$ cat config.mk
export PLATFORM = asap7
export DESIGN_NAME = sseg_scan_monitor
export DESIGN_NICKNAME = d
export VERILOG_FILES = /design/src/rtl/sseg_pkg.sv /design/src/rtl/sseg_glyph_decode.sv /design/src/rtl/sseg_scan_monitor.sv
export SDC_FILE = /design/constraint.sdc
export NUM_CORES = 1
export LEC_CHECK = 0
export ABC_CLOCK_PERIOD_IN_PS = 600
export BUFFER_PORTS_ARGS = -buffer_cell BUFx2_ASAP7_75t_R
export CORE_MARGIN = 1
export CORE_UTILIZATION = 30
export CORNER = TC
export CTS_CLUSTER_SIZE = 40
export DETAILED_ROUTE_END_ITERATION = 10
export MAX_ROUTING_LAYER = M5
export PLACE_DENSITY = 0.51
export REMOVE_ABC_BUFFERS = 1
export SYNTH_ARGS = -nofsm -noshare
export SYNTH_HDL_FRONTEND = slang
export SYNTH_HIERARCHICAL = 1
export SYNTH_MINIMUM_KEEP_SIZE = 0
export SYNTH_SLANG_ARGS = --single-unit
$ cat constraint.sdc
# times in ps, capacitances in fF
create_clock -name clk -period 600 [get_ports clk]
set_clock_uncertainty 15 [all_clocks]
set_input_delay 120 -clock clk [delete_from_list [all_inputs] [get_ports clk]]
set_output_delay 120 -clock clk [all_outputs]
set_load 0.5 [all_outputs]
$ cat src/rtl/sseg_pkg.sv
// Shared constants and types for the seven-segment scan monitor.
// Glyphs are active-high {g,f,e,d,c,b,a}.
package sseg_pkg;

    localparam logic [6:0] GLYPHS [0:15] = '{
        7'h3F, 7'h06, 7'h5B, 7'h4F, 7'h66, 7'h6D, 7'h7D, 7'h07,
        7'h7F, 7'h6F, 7'h77, 7'h7C, 7'h39, 7'h5E, 7'h79, 7'h71
    };

    localparam logic [6:0] SQ_UPPER   = 7'h63;
    localparam logic [6:0] SQ_LOWER   = 7'h5C;
    localparam logic [3:0] ANODE_IDLE = 4'hF;

    typedef enum logic [1:0] {
        IDLE,
        SCAN,
        LOCKED
    } state_t;

endpackage

$ cat src/rtl/sseg_glyph_decode.sv
// Maps a 7-bit active-high glyph to its hex value; blank or unknown glyphs
// decode to 0 with valid low.
module sseg_glyph_decode
    import sseg_pkg::*;
(
    input  logic [6:0] segs,
    output logic       valid,
    output logic [3:0] hex
);

    always_comb begin
        valid = 1'b0;
        hex   = '0;
        for (int unsigned i = 0; i < 16; i++) begin
            if (segs == GLYPHS[i]) begin
                valid = 1'b1;
                hex   = 4'(i);
            end
        end
    end

endmodule

$ cat src/rtl/sseg_scan_monitor.sv
// Receive-side monitor for a 4-digit multiplexed seven-segment bus: filters,
// captures a per-digit frame, decodes hex glyphs and the rotating square.
module sseg_scan_monitor
    import sseg_pkg::*;
#(
    parameter int unsigned STABLE_CYCLES = 16,
    parameter int unsigned FRAME_TIMEOUT = 400_000
) (
    input  logic        clk,
    input  logic        rst_n,
    input  logic [3:0]  an_in,
    input  logic [7:0]  seg_in,
    output logic [31:0] digit_seg_o,
    output logic [15:0] digit_hex_o,
    output logic [3:0]  hex_valid_o,
    output logic        frame_valid_o,
    output logic        frame_stb_o,
    output logic [2:0]  sq_pos_o,
    output logic        sq_valid_o,
    output logic        dir_cw_o,
    output logic        dir_valid_o,
    output logic        scan_err_o
);

    localparam int unsigned SW = (STABLE_CYCLES > 2) ? $clog2(STABLE_CYCLES) : 1;
    localparam int unsigned TW = (FRAME_TIMEOUT > 2) ? $clog2(FRAME_TIMEOUT) : 1;
    localparam logic [SW-1:0] STAB_MAX = SW'(STABLE_CYCLES - 1);
    localparam logic [SW-1:0] STAB_PRE = SW'(STABLE_CYCLES - 2);
    localparam logic [TW-1:0] TO_MAX   = TW'(FRAME_TIMEOUT - 1);

    logic [3:0]    an_s1, an_s2, an_p;
    logic [7:0]    seg_s1, seg_s2, seg_p;
    logic [SW-1:0] stab_cnt;
    logic [TW-1:0] to_cnt;
    logic [3:0]    seen, seen_next, loaded;
    logic          changed, digit_act, illegal, capture, frame_done, timeout;
    logic          stb_next, drop;
    logic [1:0]    digit_idx;
    state_t        state, next_state;

    // Synchroniser and history reset to the idle line levels so that leaving
    // reset with a quiet bus does not look like an illegal anode pattern.
    always_ff @(posedge clk or negedge rst_n) begin
        if (!rst_n) begin
            an_s1  <= ANODE_IDLE;
            an_s2  <= ANODE_IDLE;
            an_p   <= ANODE_IDLE;
            seg_s1 <= '1;
            seg_s2 <= '1;
            seg_p  <= '1;
        end else begin
            an_s1  <= an_in;
            an_s2  <= an_s1;
            an_p   <= an_s2;
            seg_s1 <= seg_in;
            seg_s2 <= seg_s1;
            seg_p  <= seg_s2;
        end
    end

    assign changed = {an_s2, seg_s2} != {an_p, seg_p};

    always_comb begin
        digit_act = 1'b0;
        digit_idx = '0;
        illegal   = 1'b0;
        case (an_s2)
            4'b1110:    begin digit_act = 1'b1; digit_idx = 2'd0; end
            4'b1101:    begin digit_act = 1'b1; digit_idx = 2'd1; end
            4'b1011:    begin digit_act = 1'b1; digit_idx = 2'd2; end
            4'b0111:    begin digit_act = 1'b1; digit_idx = 2'd3; end
            ANODE_IDLE: ;
            default:    illegal = 1'b1;
        endcase
    end

    // Capturing on the step into the saturated value gives one capture per dwell.
    assign capture    = digit_act && !changed && (stab_cnt == STAB_PRE);
    assign seen_next  = capture ? (seen | 4'(1 << digit_idx)) : seen;
    assign frame_done = (seen_next == 4'hF);
    assign timeout    = (state != IDLE) && !capture && (to_cnt == TO_MAX);

    always_ff @(posedge clk or negedge rst_n) begin
        if (!rst_n)
            state <= IDLE;
        else
            state <= next_state;
    end

    always_comb begin
        next_state = state;
        case (state)
            IDLE:    if (capture) next_state = SCAN;
            SCAN:    if (timeout) next_state = IDLE;
                     else if (frame_done) next_state = LOCKED;
            LOCKED:  if (timeout) next_state = IDLE;
            default: next_state = IDLE;
        endcase
    end

    always_comb begin
        stb_next = (state != IDLE) && frame_done;
        drop     = timeout;
    end

    always_ff @(posedge clk or negedge rst_n) begin
        if (!rst_n) begin
            stab_cnt      <= '0;
            to_cnt        <= '0;
            seen          <= '0;
            loaded        <= '0;
            digit_seg_o   <= '0;
            frame_valid_o <= 1'b0;
            frame_stb_o   <= 1'b0;
            scan_err_o    <= 1'b0;
        end else begin
            if (changed || illegal)
                stab_cnt <= '0;
            else if (stab_cnt != STAB_MAX)
                stab_cnt <= stab_cnt + 1'b1;

            if (capture || state == IDLE)
                to_cnt <= '0;
            else if (to_cnt != TO_MAX)
                to_cnt <= to_cnt + 1'b1;

            if (drop || stb_next)
                seen <= '0;
            else
                seen <= seen_next;

            if (drop)
                loaded <= '0;
            else if (capture)
                loaded <= loaded | 4'(1 << digit_idx);

            for (int unsigned k = 0; k < 4; k++) begin
                if (capture && digit_idx == 2'(k))
                    digit_seg_o[8*k +: 8] <= ~seg_s2;
            end

            if (drop)
                frame_valid_o <= 1'b0;
            else if (stb_next)
                frame_valid_o <= 1'b1;

            frame_stb_o <= stb_next;
            scan_err_o  <= illegal && (an_s2 != an_p);
        end
    end

    logic [3:0] dec_valid;

    for (genvar g = 0; g < 4; g++) begin : g_dec
        sseg_glyph_decode u_dec (
            .segs  (digit_seg_o[8*g +: 7]),
            .valid (dec_valid[g]),
            .hex   (digit_hex_o[4*g +: 4])
        );
    end

    assign hex_valid_o = dec_valid & loaded;

    logic [3:0] nonblank;
    logic       sq_ok;
    logic [2:0] sq_new, pos_inc, pos_dec;

    always_comb begin
        sq_ok  = 1'b0;
        sq_new = '0;
        for (int unsigned k = 0; k < 4; k++)
            nonblank[k] = (digit_seg_o[8*k +: 7] != '0);
        for (int unsigned k = 0; k < 4; k++) begin
            if (nonblank == 4'(1 << k)) begin
                if (digit_seg_o[8*k +: 7] == SQ_UPPER) begin
                    sq_ok  = 1'b1;
                    sq_new = 3'(k);
                end else if (digit_seg_o[8*k +: 7] == SQ_LOWER) begin
                    sq_ok  = 1'b1;
                    sq_new = 3'(7 - k);
                end
            end
        end
    end

    assign pos_inc = sq_pos_o + 3'd1;
    assign pos_dec = sq_pos_o - 3'd1;

    always_ff @(posedge clk or negedge rst_n) begin
        if (!rst_n) begin
            sq_pos_o    <= '0;
            sq_valid_o  <= 1'b0;
            dir_cw_o    <= 1'b0;
            dir_valid_o <= 1'b0;
        end else if (drop) begin
            sq_valid_o  <= 1'b0;
            dir_valid_o <= 1'b0;
        end else if (frame_stb_o) begin
            sq_valid_o <= sq_ok;
            if (sq_ok)
                sq_pos_o <= sq_new;
            if (sq_ok && sq_valid_o) begin
                if (sq_new == pos_inc) begin
                    dir_cw_o    <= 1'b1;
                    dir_valid_o <= 1'b1;
                end else if (sq_new == pos_dec) begin
                    dir_cw_o    <= 1'b0;
                    dir_valid_o <= 1'b1;
                end else if (sq_new != sq_pos_o) begin
                    dir_valid_o <= 1'b0;
                end
            end else begin
                dir_valid_o <= 1'b0;
            end
        end
    end

endmodule

==> metrics.cfg, run 1 <==
[outcome]
outcome=finished clean

[setup_path]
cp-end-kind=output port
worst_setup_path_start_kind=flop
path_cells=INVx1, AND4x2, AND4x2, AO221x1, OR4x2, AND2x2, BUFx2
critical_path.max_fanout=14
critical_path.slowest_cell=DFFASRHQNx1
worstPathRequired_ps=465
crit_path_frequent_cell=AND4x2
timing.critical_path.max_delay_family=simple AND/OR/NAND/NOR gates
path_buf_inv=2
critical_path.max_stage_delay_ps=81
arrival_ps=384
criticalPathCategory=flop to output port

[pwr]
pwr-share-seq_pct=50.4
power.total_mw=0.2797
p_leak_nw=92.02
p_switching_mw=0.09573
cell_internal_pwr_mw=0.1838
clock_power_share_pct=43.1
ir_drop_worst_case_vdd_mv=1.249
sw_frac_of_total_pct=34.23
share_comb_of_total_power_pct=6.5
powerDensity_nw_per_um2=2542

[route]
detailedRoute.firstIterationViolations=183
drt_pre_antenna_iters=4
drtAntennaViolNets=0
detail_route.wirelength_mm=2.027
drcViolationCount=0
num_vias=7015
drt_wl_cell_um=2.009
via_per_inst=6.952

[clock_network]
clk_latency_ps=71
ctsLongestPathBuffers=2
cts_made_buffers=9
clock_tree_from_tritoncts=done
cts.sink_count=110
htree_levels=3
postCtsResizedCells=0
cts.reportedPaths.clkPinSlew_ps=33
cts.root.buffer_cell=BUFx4
cts.repair_timing.setup_buffer_count=0
cts-hold-fix-buffers=0

[run]
cap_violations=0

[finish]
layout.cells.most_common_list=DFFASRHQNx1, TIEHIx1, INVx1
syn2layout_area_growth_pct=14.56
num-fill-cells=1555
n_antenna_cell=0
layout-drive-gt1-share_pct=29.47
design.final.nets=888

[placement]
io_buffers=74
place.gp.congestion=0.6004
dp.final_hpwl_mm=1.533

[die]
core_box_area_um2=312.7
start_util_pct=30.71
row_count=65
ios=75
dieArea_um2=395.7
die-width_um=19.89
die-height_um=19.89

[timing]
final-max-slew-violation-count=0
worstMarginPinSlew_ps=121.8
rsz0062_at_grt=false
setup_tns_ps=0
final-setup-viol-count=0
max_clock_freq_mhz=1928
final_min_period_over_clock_period_pct=86.45
timing.final.crit_period_ps=518.7
final-hold-violation-count=0
slew-limit-headroom_pct=61.93

[synth]
syn-mean-instance-area_um2=0.1364
synth.yosys.seq_area_share_pct=43.42
syn-cell-area_um2=96.04
synthesis.instances=704
synth-seq-cells=110
yosys_warnings=36
synth_cell_types=37

[global_route]
grt-ovfl-total=0
grt_first_pass_wirelength_mm=3.163
pin_count_of_the_biggest_net_entering_global_routing=58
tot_gr_track_use_pct=8.062
first_global_vias=6261

[hold_path]
hp-class=flop to flop

## state kept, by name, summed over array words and instances (netlist names), 2 cells and up
name / count
seg_s1: 8
state: 2
an_s2: 4
to_cnt: 19
seen: 4
sq_pos_o: 3
digit_seg_o: 32
an_p: 4
loaded: 4
stab_cnt: 4
an_s1: 4
seg_s2: 8
seg_p: 8
## power by group through the flow
stage	combinational, mW	clock, mW	sequential, mW
floorplan	0.0107	0	0.145
global placement	0.0182	0	0.146
detailed placement	0.0183	0	0.146
CTS	0.0183	0.124	0.141
global route	0.0197	0.131	0.141
finish	0.0182	0.120	0.141
## through the flow
| step | std cells | hold WS, ps | utilization (%) | setup WS [ps] | area, um^2 |
|---|---|---|---|---|---|
| after floorplan | 787 | 31.63 | - | 157.2 | 97.96 |
| after global placement | 993 | 32.46 | 34.36 | 132.7 | 107.5 |
| after detailed placement | 993 | 32.42 | 34.36 | 130.0 | 107.5 |
| after CTS | 1009 | 25.45 | 35.18 | 80.10 | 110.0 |
| after global routing | 1009 | 20.29 | 35.18 | 67.79 | 110.0 |
| final | 1009 | 26.70 | 35.18 | 81.33 | 110.0 |
## per-layer routing
| metal | vias up | wire length (um) | GRT usage [%] |
|---|---|---|---|
| M1 | 2693 | - | - |
| M2 | 3920 | 818 | 14.66 |
| M3 | 333 | 1000 | 12.50 |
| M4 | 69 | 150 | 1.762 |
| M5 | 0 | 57 | 1.202 |
| M6 | 0 | 0 | - |
| M7 | - | 0 | - |
## synthesized netlist by cell type, drive strengths merged
cell type    n  area, um^2
AND5        15       1.750
OA211       11       1.283
INV        112       4.957
OA33         2      0.2916
OR5          6      0.6998
BUF         26       2.843
DFFASRHQN  110       41.70
AOI22        1      0.1458
AND4        42       4.520
OA21        22       2.245
OAI21        6      0.6998
OR2         10      0.8748
AOI211       1      0.1750
NAND3        6      0.9623
AO221        4      0.5832
AO32         8      0.9331
NOR2        11      0.9623
NAND2       32       2.799
XOR2         2      0.3208
AND2        66       6.065
XNOR2       18       2.901
AND3        58       5.074
MAJ          5      0.6561
OR4         45       4.768
AOI21        8      0.9331
OAI22        1      0.1458
OR3         24       2.100
TIEHI        1     0.04374
AO21        49       4.287
NOR3         2      0.3208
## cells by family (layout without fill, tap and decap cells)
family	count (synthesis)	count (layout)	synth area share (%)
buffers and inverters	138	204	8.122
xor gates and xnor gates	20	20	3.355
and+or+nand+nor	317	317	32.17
adders and majority gates	5	5	0.6832
DFF	110	110	43.42
other	1	110	0.04554
AOI/OAI and AO/OA	113	113	12.21
## path summary, 6_finish.rpt
kind | start | end | slack (ps) | cells past startpoint
max | digit_seg_o[22]$_DFFE_PN0P_ | hex_valid_o[2] | 81 | 7
min | an_s1[0]$_DFF_PN1_ | an_s2[0]$_DFF_PN1_ | 27 | 1
max reg2reg | an_s2[1]$_DFF_PN1_ | state[1]$_DFFE_PN0P_ | 120 | 9
min reg2reg | an_s1[0]$_DFF_PN1_ | an_s2[0]$_DFF_PN1_ | 27 | 1
max in group asynchronous | rst_n | seg_s1[4]$_DFF_PN1_ | 381 | 2
min in group asynchronous | rst_n | dir_valid_o$_DFFE_PN0P_ | 43 | 1
## cell type report
type	count	area, um^2	area share [%]
clock buffer	10	1.094	0.9939
clock inverter	6	1.473	1.338
inverter	112	4.957	4.506
multi-input combinational	455	46.50	42.26
sequential	110	41.70	37.90
tap	130	3.791	3.446
tie	110	4.811	4.373
timing repair buffer	76	5.701	5.182
Note: power is estimated with default switching activity, not from simulation.
==> run 2, diff against run 1 <==
--- a/config.mk
+++ b/config.mk
@@ -8,12 +8,13 @@
 export ABC_CLOCK_PERIOD_IN_PS = 600
 export BUFFER_PORTS_ARGS = -buffer_cell BUFx2_ASAP7_75t_R
 export CORE_MARGIN = 1
-export CORE_UTILIZATION = 30
+export CORE_UTILIZATION = 25
 export CORNER = TC
 export CTS_CLUSTER_SIZE = 40
 export DETAILED_ROUTE_END_ITERATION = 10
+export GPL_TIMING_DRIVEN = 0
 export MAX_ROUTING_LAYER = M5
-export PLACE_DENSITY = 0.51
+export PLACE_DENSITY = 0.46
 export REMOVE_ABC_BUFFERS = 1
 export SYNTH_ARGS = -nofsm -noshare
 export SYNTH_HDL_FRONTEND = slang
==> run 2 against run 1 <==
  * Final area grew 0.58%
  * Largest power group unchanged
  * Combinational power up 12%
  * Utilization is 6.1 points lower
  * Via count about the same
  * Sequential power barely moved
  * Critical path type unchanged
  * Die area is 18% higher
  * Non-clock buffer count increased by 1
  * Worst setup slack worse by 0.79 ps
==> metrics.cfg, run 2 (same netlist as run 1, synthesis figures left out) <==
[outcome]
outcome=finished clean

[setup_path]
cp-end-kind=output port
crit_path_frequent_cell=AND4x2
path_buf_inv=2  ; unchanged
critical_path.max_stage_delay_ps=81  ; about the same
critical_path.max_fanout=14  ; unchanged
timing.critical_path.max_delay_family=simple AND/OR/NAND/NOR gates
critical_path.slowest_cell=DFFASRHQNx1
worst_setup_path_start_kind=flop
path_cells=INVx1, AND4x2, AND4x2, AO221x1, OR4x2, AND2x2, BUFx2
criticalPathCategory=flop to output port
arrival_ps=384  ; about the same
worstPathRequired_ps=465  ; about the same

[route]
detail_route.wirelength_mm=2.117  ; +4.4%
via_per_inst=6.857  ; -1.4%
drt_pre_antenna_iters=4  ; unchanged
drt_wl_cell_um=2.067  ; +2.9%
detailedRoute.firstIterationViolations=261  ; +43%
drcViolationCount=0  ; unchanged
num_vias=7022  ; +0.10%
drtAntennaViolNets=0  ; unchanged

[die]
die-width_um=21.60  ; +8.6%
ios=75  ; unchanged
die-height_um=21.60  ; +8.6%
row_count=72  ; +11%
core_box_area_um2=380.0  ; +22%
start_util_pct=25.27  ; -5.4 points
dieArea_um2=466.5  ; +18%

[clock_network]
cts-hold-fix-buffers=0  ; unchanged
cts_made_buffers=9  ; unchanged
cts.repair_timing.setup_buffer_count=0  ; unchanged
cts.reportedPaths.clkPinSlew_ps=33  ; about the same
cts.sink_count=110  ; unchanged
postCtsResizedCells=0  ; unchanged
clk_latency_ps=70  ; about the same
clock_tree_from_tritoncts=done
ctsLongestPathBuffers=2  ; unchanged
htree_levels=3  ; unchanged
cts.root.buffer_cell=BUFx4

[finish]
design.final.nets=889  ; +0.11%
layout_top_registers=digit_seg_o (32), to_cnt (19)
num-fill-cells=1853  ; +19%
layout.cells.most_common_list=DFFASRHQNx1, TIEHIx1, INVx1
flip_flop_count_of_the_largest_register_after_layout=32  ; unchanged
top_reg_by_flops=digit_seg_o
layout-drive-gt1-share_pct=29.55  ; +0.080 points
multi_input_area_um2=46.50  ; unchanged
n_antenna_cell=0  ; unchanged
syn2layout_area_growth_pct=15.23
final_core_utilization_pct=29.12  ; -6.1 points
layout.area.seq_um2=41.70  ; unchanged

[placement]
dp.final_hpwl_mm=1.575  ; +2.7%
io_buffers=74  ; unchanged
place.gp.congestion=0.5970  ; -0.57%

[run]
cap_violations=0  ; unchanged

[global_route]
tot_gr_track_use_pct=7.271  ; -0.79 points
grt-ovfl-total=0  ; unchanged
pin_count_of_the_biggest_net_entering_global_routing=53  ; -8.6%
first_global_vias=6430  ; +2.7%
grt_first_pass_wirelength_mm=3.317  ; +4.9%

[timing]
final_min_period_over_clock_period_pct=86.58  ; +0.13 points
final-hold-violation-count=0  ; unchanged
final-setup-viol-count=0  ; unchanged
final-max-slew-violation-count=0  ; unchanged
max_clock_freq_mhz=1925  ; -0.15%
setup_tns_ps=0  ; unchanged
slew-limit-headroom_pct=68.77  ; +6.8 points
hold-worst-slack_ps=26.91  ; +0.2040 ps
timing.final.crit_period_ps=519.5  ; +0.7941 ps
worstMarginPinSlew_ps=99.94  ; -21.88 ps
rsz0062_at_grt=false

[pwr]
ir_drop_worst_case_vdd_mv=1.340  ; +7.3%
p_leak_nw=93.35  ; +1.4%
power.total_mw=0.2778  ; -0.67%
powerDensity_nw_per_um2=2510  ; -1.2%

[hold_path]
hp-class=flop to flop

-- run 2: layout make-up --
class / count / share of cell area [%]
clock buffer: 11 / 1.054
clock inverter: 5 / 0.6456
tie: 110 / 4.348
inverter: 112 / 4.480
sequential: 110 / 37.68
tap: 144 / 3.794
multi-input combinational: 455 / 42.02
timing repair buffer: 77 / 5.982
-- run 2: metal layers --
metal | global-route usage (%) | wire, um | vias up
M1 | - | - | 2696
M2 | 12.96 | 882 | 3983
M3 | 11.47 | 1068 | 283
M4 | 1.551 | 114 | 60
M5 | 1.166 | 52 | 0
M6 | - | 0 | 0
M7 | - | 0 | -
-- run 2: report_power, final --
part	switching (mW)	total (mW)	internal, mW
combinational	0.0123	0.0203	0.00795
clock	0.0764	0.116	0.0397
sequential	0.00429	0.141	0.137
total	0.0930	0.278	0.185
-- run 2: metrics by stage --
stage | cells | setup WS (ps) | area, um^2
3_5_place_dp | 1008 | 117.5 | 108.8
6_report | 1024 | 80.54 | 110.7
2_1_floorplan | 787 | 157.2 | 97.96
3_3_place_gp | 1005 | 115.2 | 107.6
4_1_cts | 1024 | 76.12 | 110.7
5_1_grt | 1024 | 62.90 | 110.7
-- run 2: final timing paths --
path	slack (ps)	cells after the start	to	startpoint
setup / recovery	81	7	hex_valid_o[2]	digit_seg_o[22]$_DFFE_PN0P_
min in group asynchronous	27	1	loaded[2]$_DFFE_PN0P_	rst_n
hold / removal	27	1	seg_s2[5]$_DFF_PN1_	seg_s1[5]$_DFF_PN1_
max in group asynchronous	374	4	seg_s1[7]$_DFF_PN1_	rst_n
setup reg to reg	107	9	state[1]$_DFFE_PN0P_	an_s2[1]$_DFF_PN1_
hold reg to reg	27	1	seg_s2[5]$_DFF_PN1_	seg_s1[5]$_DFF_PN1_
